==> config.mk <==
export PLATFORM = asap7
export DESIGN_NAME = rotsq_sequencer
export DESIGN_NICKNAME = d
export VERILOG_FILES = /design/src/rtl/rotsq_sequencer.sv
export SDC_FILE = /design/constraint.sdc
export NUM_CORES = 1
export LEC_CHECK = 0
export ABC_CLOCK_PERIOD_IN_PS = 380
export BUFFER_PORTS_ARGS = -buffer_cell BUFx2_ASAP7_75t_R
export CAP_MARGIN = 40
export CORE_UTILIZATION = 35
export CORNER = TC
export DETAILED_ROUTE_END_ITERATION = 10
export HOLD_SLACK_MARGIN = 12.0
export REMOVE_ABC_BUFFERS = 1
export SYNTH_ARGS = -nofsm -noshare
export SYNTH_HDL_FRONTEND = slang
export SYNTH_SLANG_ARGS = --single-unit
==> constraint.sdc <==
# times in ps, capacitances in fF
create_clock -name clk -period 380 [get_ports clk]
set_input_delay 38 -clock clk [delete_from_list [all_inputs] [get_ports clk]]
set_output_delay 38 -clock clk [all_outputs]
set_load 1 [all_outputs]
==> src/rtl/rotsq_sequencer.sv <==
// rtl/rotsq_sequencer.sv - rotating-square scheduler for the 4-digit seven-segment panel
module rotsq_sequencer #(
    parameter int STEP_DIV = 25000000
) (
    input  logic       clk,
    input  logic       reset,
    input  logic       en,
    input  logic       sel,
    input  logic       step,
    input  logic       clr,
    output logic [3:0] an,
    output logic [7:0] sseg,
    output logic [2:0] pos,
    output logic       step_tick
);

    localparam int CW = $clog2(STEP_DIV);
    localparam logic [CW-1:0] TERM = CW'(STEP_DIV - 1);

    typedef enum logic [1:0] {IDLE, RUN, PAUSE} state_t;

    state_t          state, state_nx;
    logic [CW-1:0]   cnt, cnt_nx;
    logic [2:0]      pos_nx;
    logic            advance;

    always_ff @(posedge clk or negedge reset) begin
        if (!reset) begin
            state     <= IDLE;
            cnt       <= '0;
            pos       <= 3'd0;
            step_tick <= 1'b0;
        end else begin
            state     <= state_nx;
            cnt       <= cnt_nx;
            pos       <= pos_nx;
            step_tick <= advance;
        end
    end

    // Counter and pos freeze in the cycle en drops, even at terminal count.
    always_comb begin
        state_nx = state;
        cnt_nx   = cnt;
        advance  = 1'b0;
        if (clr) begin
            state_nx = IDLE;
            cnt_nx   = '0;
        end else begin
            case (state)
                IDLE: begin
                    cnt_nx = '0;
                    if (en) state_nx = RUN;
                end
                RUN: begin
                    if (!en) begin
                        state_nx = PAUSE;
                    end else if (cnt == TERM) begin
                        cnt_nx  = '0;
                        advance = 1'b1;
                    end else begin
                        cnt_nx = cnt + 1'b1;
                    end
                end
                PAUSE: begin
                    if (en) state_nx = RUN;
                    else    advance  = step;
                end
                default: begin
                    state_nx = IDLE;
                    cnt_nx   = '0;
                end
            endcase
        end

        if (clr || state_nx == IDLE) pos_nx = 3'd0;
        else if (advance)            pos_nx = sel ? pos - 3'd1 : pos + 3'd1;
        else                         pos_nx = pos;
    end

    // Upper square walks digits 3..0, lower square walks back 0..3.
    always_comb begin
        an   = 4'b1111;
        sseg = 8'hFF;
        if (state == RUN || state == PAUSE) begin
            if (!pos[2]) begin
                an   = ~(4'b1000 >> pos[1:0]);
                sseg = 8'h9C;
            end else begin
                an   = ~(4'b0001 << pos[1:0]);
                sseg = 8'hA3;
            end
        end
    end

endmodule

# After elaboration in Yosys (flattened, before gate mapping)
# Index checks and enable logic that the tools add are counted.
# W data, S select, Z words.
# op_classes
muxes,20
shift,2
n_reduce_logical,7
bitwise_logic,2
eq_ne,5
add_sub_neg,3
# op_table
cell,count
$mux W25,3
$pmux W25 S2,1
$add A25 B1 Y25 const B,1
$eq A25 B25 Y1 const B,1
$mux W3,3
$mux W4,2
$not A4 Y4,2
$mux W7,1
$mux W2,3
$mux W6,1
$logic_not A2 Y1,2
$mux W1,4
$pmux W2 S2,1
$shl A1 B2 Y4 const A,1
$shr A4 B2 Y4 const A,1
$add A3 B1 Y3 const B,1
$ne A3 B3 Y1 const B,1
$sub A3 B1 Y3 const B,1
$eq A2 B1 Y1 const B,1
$eq A2 B2 Y1 const B,1
$logic_or A1 B1 Y1,2
$ne A2 B2 Y1 const B,1
$pmux W1 S2,1
$reduce_and A2 Y1,1
other kinds (2),2
# word_totals
out_inout_bits,16
input_bits,6
register_bits,31
elab_cells,43

# Depth between registers and ports, before layout
# Gate-level depths: netlist of run 1.
# logic_depth
word_depth,7
ltp_mapped,8
mapped_depth_nobuf,6

# Worst setup path before layout of run 1
# OpenSTA, ideal clock, no wires.
# synth_path
path_kind,reg-to-reg
startpoint,reg cnt[2]
endpoint,reg cnt[19]
path_stages_with_launch,8
setup_ps,8.5
path_slack_ps,85.3
t_required_ps,371.5
synth_period_minus_slack_ps,294.7
path_buffers,1
t_arrival_ps,286.2
cell_sequence,DFFASRHQNx1 OR3x1 OR4x1 NOR2x1 AO21x1 NAND2x1 BUFx2 OA211x2
# synth_via
elab_chain_len,5
word_cells_on_any_way,6
classes_between,add/sub (1); eq/ne (1); mux (4)
# synth_rtl
element,line_no,rtl
"start, declared",23,"logic [CW-1:0] cnt, cnt_nx;"
"start signal, assigned",35,cnt <= cnt_nx;
$add A25 B1 Y25 or $eq A25 B25 Y1 (tied branches),"62, 58",
$mux W25 (*),58,end else if (cnt == TERM) begin
$mux W25 (*),56,if (!en) begin
$pmux W25 S2 (*),50,case (state)
$mux W25 (*),46,if (clr) begin
# Every way passes the cells marked *; elsewhere a longest branch is shown, timed or not. The select of a mux whose other input is x is not followed.
# A chain may end at the register's enable or synchronous reset.

# Final worst setup path of run 1
# layout_path
startpoint,reg cnt[2]
endpoint,reg cnt[12]
# The elaborated chain is that of the path after synthesis.

==> results.md, run 1 <==
* Final setup TNS at 0 ps
* Outcome: finished clean
* DR vias/cell at 6.35
* Fin Clk Skew at 4.27 ps
* Global-route wire length before repair at 841 µm
* Number of clock sinks at 31
* MaxCap Viol Count at 0
* Worst-path fanout max at 23
* Cells after Synth at 223
* First drt pass iteration count at 2
* Clk slew on worst S/H paths at 30 ps
* Via count at 2135
* Area Overhead vs Synth at 14.9%
* Initial Util at 36.3%
* Place WS at 40.3 ps
* CP endpoint kind: flip-flop
* Synth Register Bits at 31
* GR Overflow Total at 0
* R2R setup slack at 34 ps
* CP Launch Type: flip-flop
* DRC violation total after the first TritonRoute iteration at 51
* Cts bufs inserted at 5
* LEAKAGE at 23.9 nW
* IO buf count at 20
* DP Wirelength at 393 µm
* Pwr/cell area at 3970 nW/µm²
* Fin nets at 275
* Clock tree root buffer cell: BUFx2
* Clock latency on the worst-skew pair at 51 ps
* Gr usage total at 5.26%
* CP peak stage delay at 77 ps
* Worst reg-to-reg path cell count at 6
* Setup Viol. Count Final at 0
* Post-synth cell types at 32
* Placed insts at 326
* Slowest CP cell: DFFASRHQNx1
* CP Class: flip-flop to flip-flop
* Post-route ant nets at 0
* Worst path cell trace: OR3x1 -> OR4x1 -> NOR2x1 -> AO21x1 -> NAND2x1 -> OA211x2
* Part of the cycle the worst path needs at 91.0%
* H-tree Lvls at 2
* Req. time, crit path at 427 ps
* Mapped Avg Cell Area at 0.133 µm²
* Site row count at 33
* Final Wtd Congestion at 0.543
* Final wirelength at 536 µm
* Fraction of final layout cells sized beyond drive strength 1 at 27.4%
* Worst slew pin tran at 147 ps
* Ys Warns at 1
* Die area at 126 µm²
* Finished Layout Cells at 336
* Part of the Yosys area used for sequential elements at 39.5%
* Worst VDD drop at 1.16 mV
* Placeable core region at 81.8 µm²
* # diodes at 0
* Crit path DAT at 393 ps
* Max-slew violation count at 0
* Die height at 11.2 µm
* Post-layout min period at 346 ps
* Chip Width at 11.2 µm
* DRC errors left at 0
* Max Buffers Root-to-Sink at 2
* Hold Path Class: input pin to asynchronous set/reset pin
* CTS tree: done
* Largest net degree at the start of global routing at 32
* Vias in the first global route at 1843
* Cell Area, Synth at 29.7 µm²
* WL/cell at 1.60 µm
* Reg-to-Reg End: cnt[12]
* Max Freq at 2890 MHz
* Final worst slack at 34.1 ps
* Unrepaired setup endpoints after global routing: false
* Reg-to-Reg Start: cnt[2]
* Io pins at 22
* Final hold viol count at 0
* Max-Slew Margin vs Limit at 54.0%
[cell type report]
class | count | area [µm²]
fillers | 447 | 47.6
inverters | 26 | 1.20
flip-flops and latches | 31 | 11.8
tie cells | 32 | 1.40
well taps | 66 | 1.92
clock buffers | 8 | 0.714
multi-input cells | 150 | 15.5
repair buffers | 23 | 1.69
[critical path: cells and delay by family (launching register included)]
family | cells | cell delay (ps)
AOI/OAI and AO/OA | 2 | 98
and+or+nand+nor | 4 | 162
DFF | 1 | 77
[what timing repair did]
action                                 CTS  global route
endpoints found under the hold margin   32             0
hold buffers                             2             0
setup buffers                            0             0
gates resized for setup                  0             0
[registers in the layout, summed over array words and instances, names as in the netlist]
register and cells:
cnt 25, pos 3, state 2, step_tick 1
[where the power goes]
group,total (mW),switching (mW),internal [mW]
combinational,0.0188,0.0123,0.00650
clock,0.0623,0.0329,0.0294
sequential,0.0546,0.00130,0.0533
[through the flow]
stage	utilization, %	hold WS (ps)	instance area (µm²)	total power [mW]
4_1_cts	41.8	18.3	34.2	0.136
2_1_floorplan	-	16.8	29.8	0.0683
6_report	41.8	19.6	34.2	0.136
3_5_place_dp	40.7	65.7	33.3	0.0750
3_3_place_gp	40.7	64.0	33.3	0.0750
5_1_grt	41.8	18.2	34.2	0.141
[cells by family (layout without fill, tap and decap cells)]
kind of cell,count (synthesis),count (layout),synth area share (%)
xor gates and xnor gates,10,10,5.39
AOI/OAI and AO/OA,35,35,14.1
and+or+nand+nor,105,105,32.6
buffers and inverters,41,57,8.24
DFF,31,31,39.5
other,1,32,0.147
[synthesized netlist by cell type, drive strengths merged]
library cell / count / area, µm²
XOR2: 3 / 0.481
OR3: 27 / 2.36
OA21: 2 / 0.204
OR4: 8 / 0.831
OAI21: 10 / 1.17
AND3: 20 / 1.75
NOR2: 10 / 0.875
AO211: 1 / 0.233
OR5: 3 / 0.350
OR2: 8 / 0.700
OA31: 1 / 0.219
XNOR2: 7 / 1.12
INV: 26 / 1.20
TIEHI: 1 / 0.0437
AO21: 8 / 0.700
AND4: 6 / 0.612
AOI21: 3 / 0.350
BUF: 15 / 1.25
AND2: 9 / 0.787
NAND2: 9 / 0.787
AO22: 1 / 0.131
DFFASRHQN: 31 / 11.8
AO31: 1 / 0.233
AND5: 4 / 0.467
NOR3: 1 / 0.160
AO221: 1 / 0.146
OA211: 7 / 0.816
[metal layers]
metal  GRT usage, %  up-vias  wire, µm
M1                -      831         -
M7                0        -         0
M4             2.03       13        46
M6                0        0         0
M2             11.7     1194       217
M3             10.5       97       261
M5             1.41        0        11
[cell usage in the layout, fill, tap and decap left out, drive strengths merged, types with 2 or more instances in the layout]
cell type and n:
TIEHI 32, AND2 9, OR3 27, XOR2 3, NAND2 9, OR4 8
OAI21 10, INV 26, NOR2 10, AND4 6, DFFASRHQN 31, AO21 8
XNOR2 7, OR5 3, OR2 8, AND3 20, OA21 2, AND5 4
BUF 31, AOI21 3, OA211 7
[how the worst max path moves through the flow]
stage,start,endpoint,slack (ps),depth (start not counted)
floorplan,cnt[2],cnt[12],71,6
global placement,cnt[2],cnt[12],45,6
detailed placement,cnt[2],cnt[19],40,6
CTS,cnt[2],cnt[17],33,6
global route,cnt[2],cnt[17],23,6
finish,cnt[2],cnt[12],34,6
No activity file was read; power rests on OpenSTA's default activity.
==> run 2: changes to the inputs <==
ABC_AREA = 1   (was not set)
==> run 2 against run 1 <==
Net effect: maximum frequency rose by 8.1%; register-to-register slack improved by 26 ps; sequential cell count did not move; clock skew rose by 0.65 ps; count of clock-buffer cells in the layout did not move; area after synthesis rose by 17%; sequential share of layout area fell by 5.0 points.
==> results.md, run 2 <==
* Outcome: finished clean
* Top sig layer: M5
* CP delay by family, top: simple AND/OR/NAND/NOR gates
* Final setup TNS at 0 ps (unchanged)
* Unrepaired setup endpoints after global routing: false
* LEAKAGE at 27.6 nW (+15%)
* Vias in the first global route at 2181 (+18%)
* Post-route ant nets at 0 (unchanged)
* Reg-to-Reg End: cnt[9]
* Global-route wire length before repair at 963 µm (+15%)
* Number of flip-flops in the largest register at 25 (unchanged)
* Fill cells at 503 (+13%)
* Largest net degree at the start of global routing at 32 (unchanged)
* Max Buffers Root-to-Sink at 2 (unchanged)
* Max Freq at 3130 MHz (+8.1%)
* Worst reg-to-reg path cell count at 8 (+2)
* Initial Util at 36.2% (-0.19 points)
* Crit path DAT at 354 ps (-39 ps)
* Final worst slack at 60.0 ps (+26.0 ps)
* First drt pass iteration count at 2 (unchanged)
* # diodes at 0 (unchanged)
* Adder-Cell Fraction of Synth Area at 0% (unchanged)
* Fin Clk Skew at 4.91 ps (+0.647 ps)
* MaxCap Viol Count at 0 (unchanged)
* Post-layout min period at 320 ps (-26.0 ps)
* CP peak stage delay at 79 ps (+2 ps)
* CTS tree: done
* Ys async rst share at 100% (unchanged)
* Die height at 12.0 µm (+6.9%)
* Area Overhead vs Synth at 14.5%
* Design Power at 152 µW (+12%)
* Reg-to-Reg Start: cnt[0]
* H-tree Lvls at 2 (unchanged)
* Die area at 144 µm² (+14%)
* Share of the synthesized area in the top cell type at 33.7% (-5.9 points)
* Worst VDD drop at 1.21 mV (+4.1%)
* CP endpoint kind: flip-flop
* Commonest cells in the synthesized netlist: 51 x NAND2x1, 33 x INVx1, 32 x NOR2x1
* Area leader, netlist: DFFASRHQNx1
* CTS Hold Buffers Added at 2 (unchanged)
* Final hold viol count at 0 (unchanged)
* Clk slew on worst S/H paths at 29 ps (about the same)
* Max-Slew Margin vs Limit at 57.3% (+3.3 points)
* Count leader, synth: NAND2x1
* Post_cts resized at 0 (unchanged)
* CP Class: flip-flop to flip-flop
* Clock tree root buffer cell: BUFx2
* DP Area at 39.0 µm² (+17%)
* Finished Layout Cells at 391 (+16%)
* DR vias/cell at 5.71 (-10%)
* Place WS at 61.8 ps (+21.6 ps)
* Final Wtd Congestion at 0.558 (+2.7%)
* M4 wire length at 23 µm (-50%)
* Postcts setup bufs at 0 (unchanged)
* Hold Path Class: input pin to asynchronous set/reset pin
* Largest family of logic cells by synthesized area: simple AND/OR/NAND/NOR gates
* Via count at 2232 (+4.5%)
* Ys flop type: DFFASRHQNx1
* Biggest register: cnt
* Worst slew pin tran at 137 ps (-10.5 ps)
* Placed insts at 381 (+17%)
* Routed wl M3 at 284 µm (+8.8%)
* Max-slew violation count at 0 (unchanged)
* Largest regs: cnt x25, pos x3, state x2
* Part of the cycle the worst path needs at 84.2% (-6.8 points)
* WP buf/inv at 1 (+1)
* Fin nets at 324 (+18%)
* R2R setup slack at 60 ps (+26 ps)
* Site row count at 36 (+9.1%)
* Fraction of final layout cells sized beyond drive strength 1 at 28.2% (+0.81 points)
* Setup Viol. Count Final at 0 (unchanged)
* Ys Warns at 1 (unchanged)
* Clock latency on the worst-skew pair at 51 ps (about the same)
* Worst path cell trace: NOR2x2 -> NAND2x2 -> NOR3x2 -> NAND2x1 -> NAND2x1 -> NAND2x2 -> BUFx6f -> AND3x2
* Wl on M2 at 237 µm (+9.2%)
* Part of the Yosys area used for sequential elements at 33.7% (-5.9 points)
* Commonest non-fill, non-tap cells in the layout: 51 x NAND2x1, 33 x INVx1, 32 x NOR2x1, 32 x TIEHIx1, 31 x DFFASRHQNx1
* DRC errors left at 0 (unchanged)
* CP Launch Type: flip-flop
* Commonest non-fill, non-tap cell in the layout: NAND2x1
* XOR/XNOR share of the synthesized area at 1.38% (-4.0 points)
* Slowest CP cell: DFFASRHQNx1
* Io pins at 22 (unchanged)
* DRC violation total after the first TritonRoute iteration at 40 (-22%)
* Req. time, crit path at 414 ps (-13 ps)
* IO buf count at 20 (unchanged)
* Cts bufs inserted at 5 (unchanged)
* Chip Width at 12.0 µm (+6.9%)
* Mapped Avg Cell Area at 0.130 µm² (-2.3%)
* Cells after Synth at 268 (+20%)
* Gr usage total at 5.05% (-0.21 points)
* WL/cell at 1.46 µm (-8.5%)
* Synth Register Bits at 31 (unchanged)
* Largest cells by area after synthesis: DFFASRHQNx1 34%, NAND2x1 13%, NOR2x1 8.0%
* Pwr/cell area at 3800 nW/µm² (-4.4%)
* Post-synth cell types at 30 (-6.3%)
* GR Overflow Total at 0 (unchanged)
* Register area at 11.8 µm² (unchanged)
* Cell Area, Synth at 34.9 µm² (+17%)
* Number of clock sinks at 31 (unchanged)
* Final wirelength at 571 µm (+6.5%)
* Post-synthesis simple-gate area fraction at 46.2% (+14 points)
* Placeable core region at 96.6 µm² (+18%)
* DP Wirelength at 467 µm (+19%)
* Design area at 40.0 µm² (+17%)
* Worst-path fanout max at 16 (-30%)
* Area occupied by multi-input gates at 20.4 µm² (+32%)
* Compound-Gate Fraction of Synth Area at 10.9% (-3.2 points)
-- run 2: cell type report --
type / instances / share of cell area [%]
multi-input cells: 187 / 51.1
flip-flops and latches: 31 / 29.4
well taps: 72 / 5.25
repair buffers: 24 / 4.60
inverters: 37 / 4.23
tie cells: 32 / 3.50
clock buffers: 8 / 1.97
-- run 2: kinds of logic (layout without fill, tap and decap cells) --
family / count (synthesis) / after routing
buffers and inverters: 49 / 69
flip-flops: 31 / 31
AND/OR/NAND/NOR: 151 / 151
AO/OA/AOI/OAI: 33 / 33
other: 1 / 32
XOR/XNOR: 3 / 3
-- run 2: per-stage QoR --
| stage | util (%) | hold WS, ps |
|---|---|---|
| detailed placement | 40.4 | 65.5 |
| CTS | 41.4 | 21.2 |
| global route | 41.4 | 20.4 |
| finish | 41.4 | 20.2 |
| floorplan | - | 16.8 |
| global placement | 40.4 | 64.7 |
-- run 2: how the worst max path moves through the flow --
stage | from | to | slack (ps) | depth (start not counted)
floorplan | cnt[0] | cnt[3] | 58 | 8
global placement | cnt[0] | cnt[14] | 68 | 9
detailed placement | cnt[0] | cnt[14] | 62 | 9
CTS | cnt[0] | cnt[9] | 61 | 8
global route | cnt[2] | cnt[9] | 48 | 8
finish | cnt[0] | cnt[9] | 60 | 8
-- run 2: routing by layer --
metal	vias up	GRT usage [%]
M6	0	0
M2	1242	11.2
M7	-	0
M4	25	1.36
M3	62	10.0
M5	0	2.10
M1	903	-
-- run 2: where the power goes --
part | internal [mW] | switching [mW] | total, mW
Combinational | 0.00995 | 0.0192 | 0.0292
Clock | 0.0334 | 0.0323 | 0.0657
Sequential | 0.0551 | 0.00183 | 0.0569
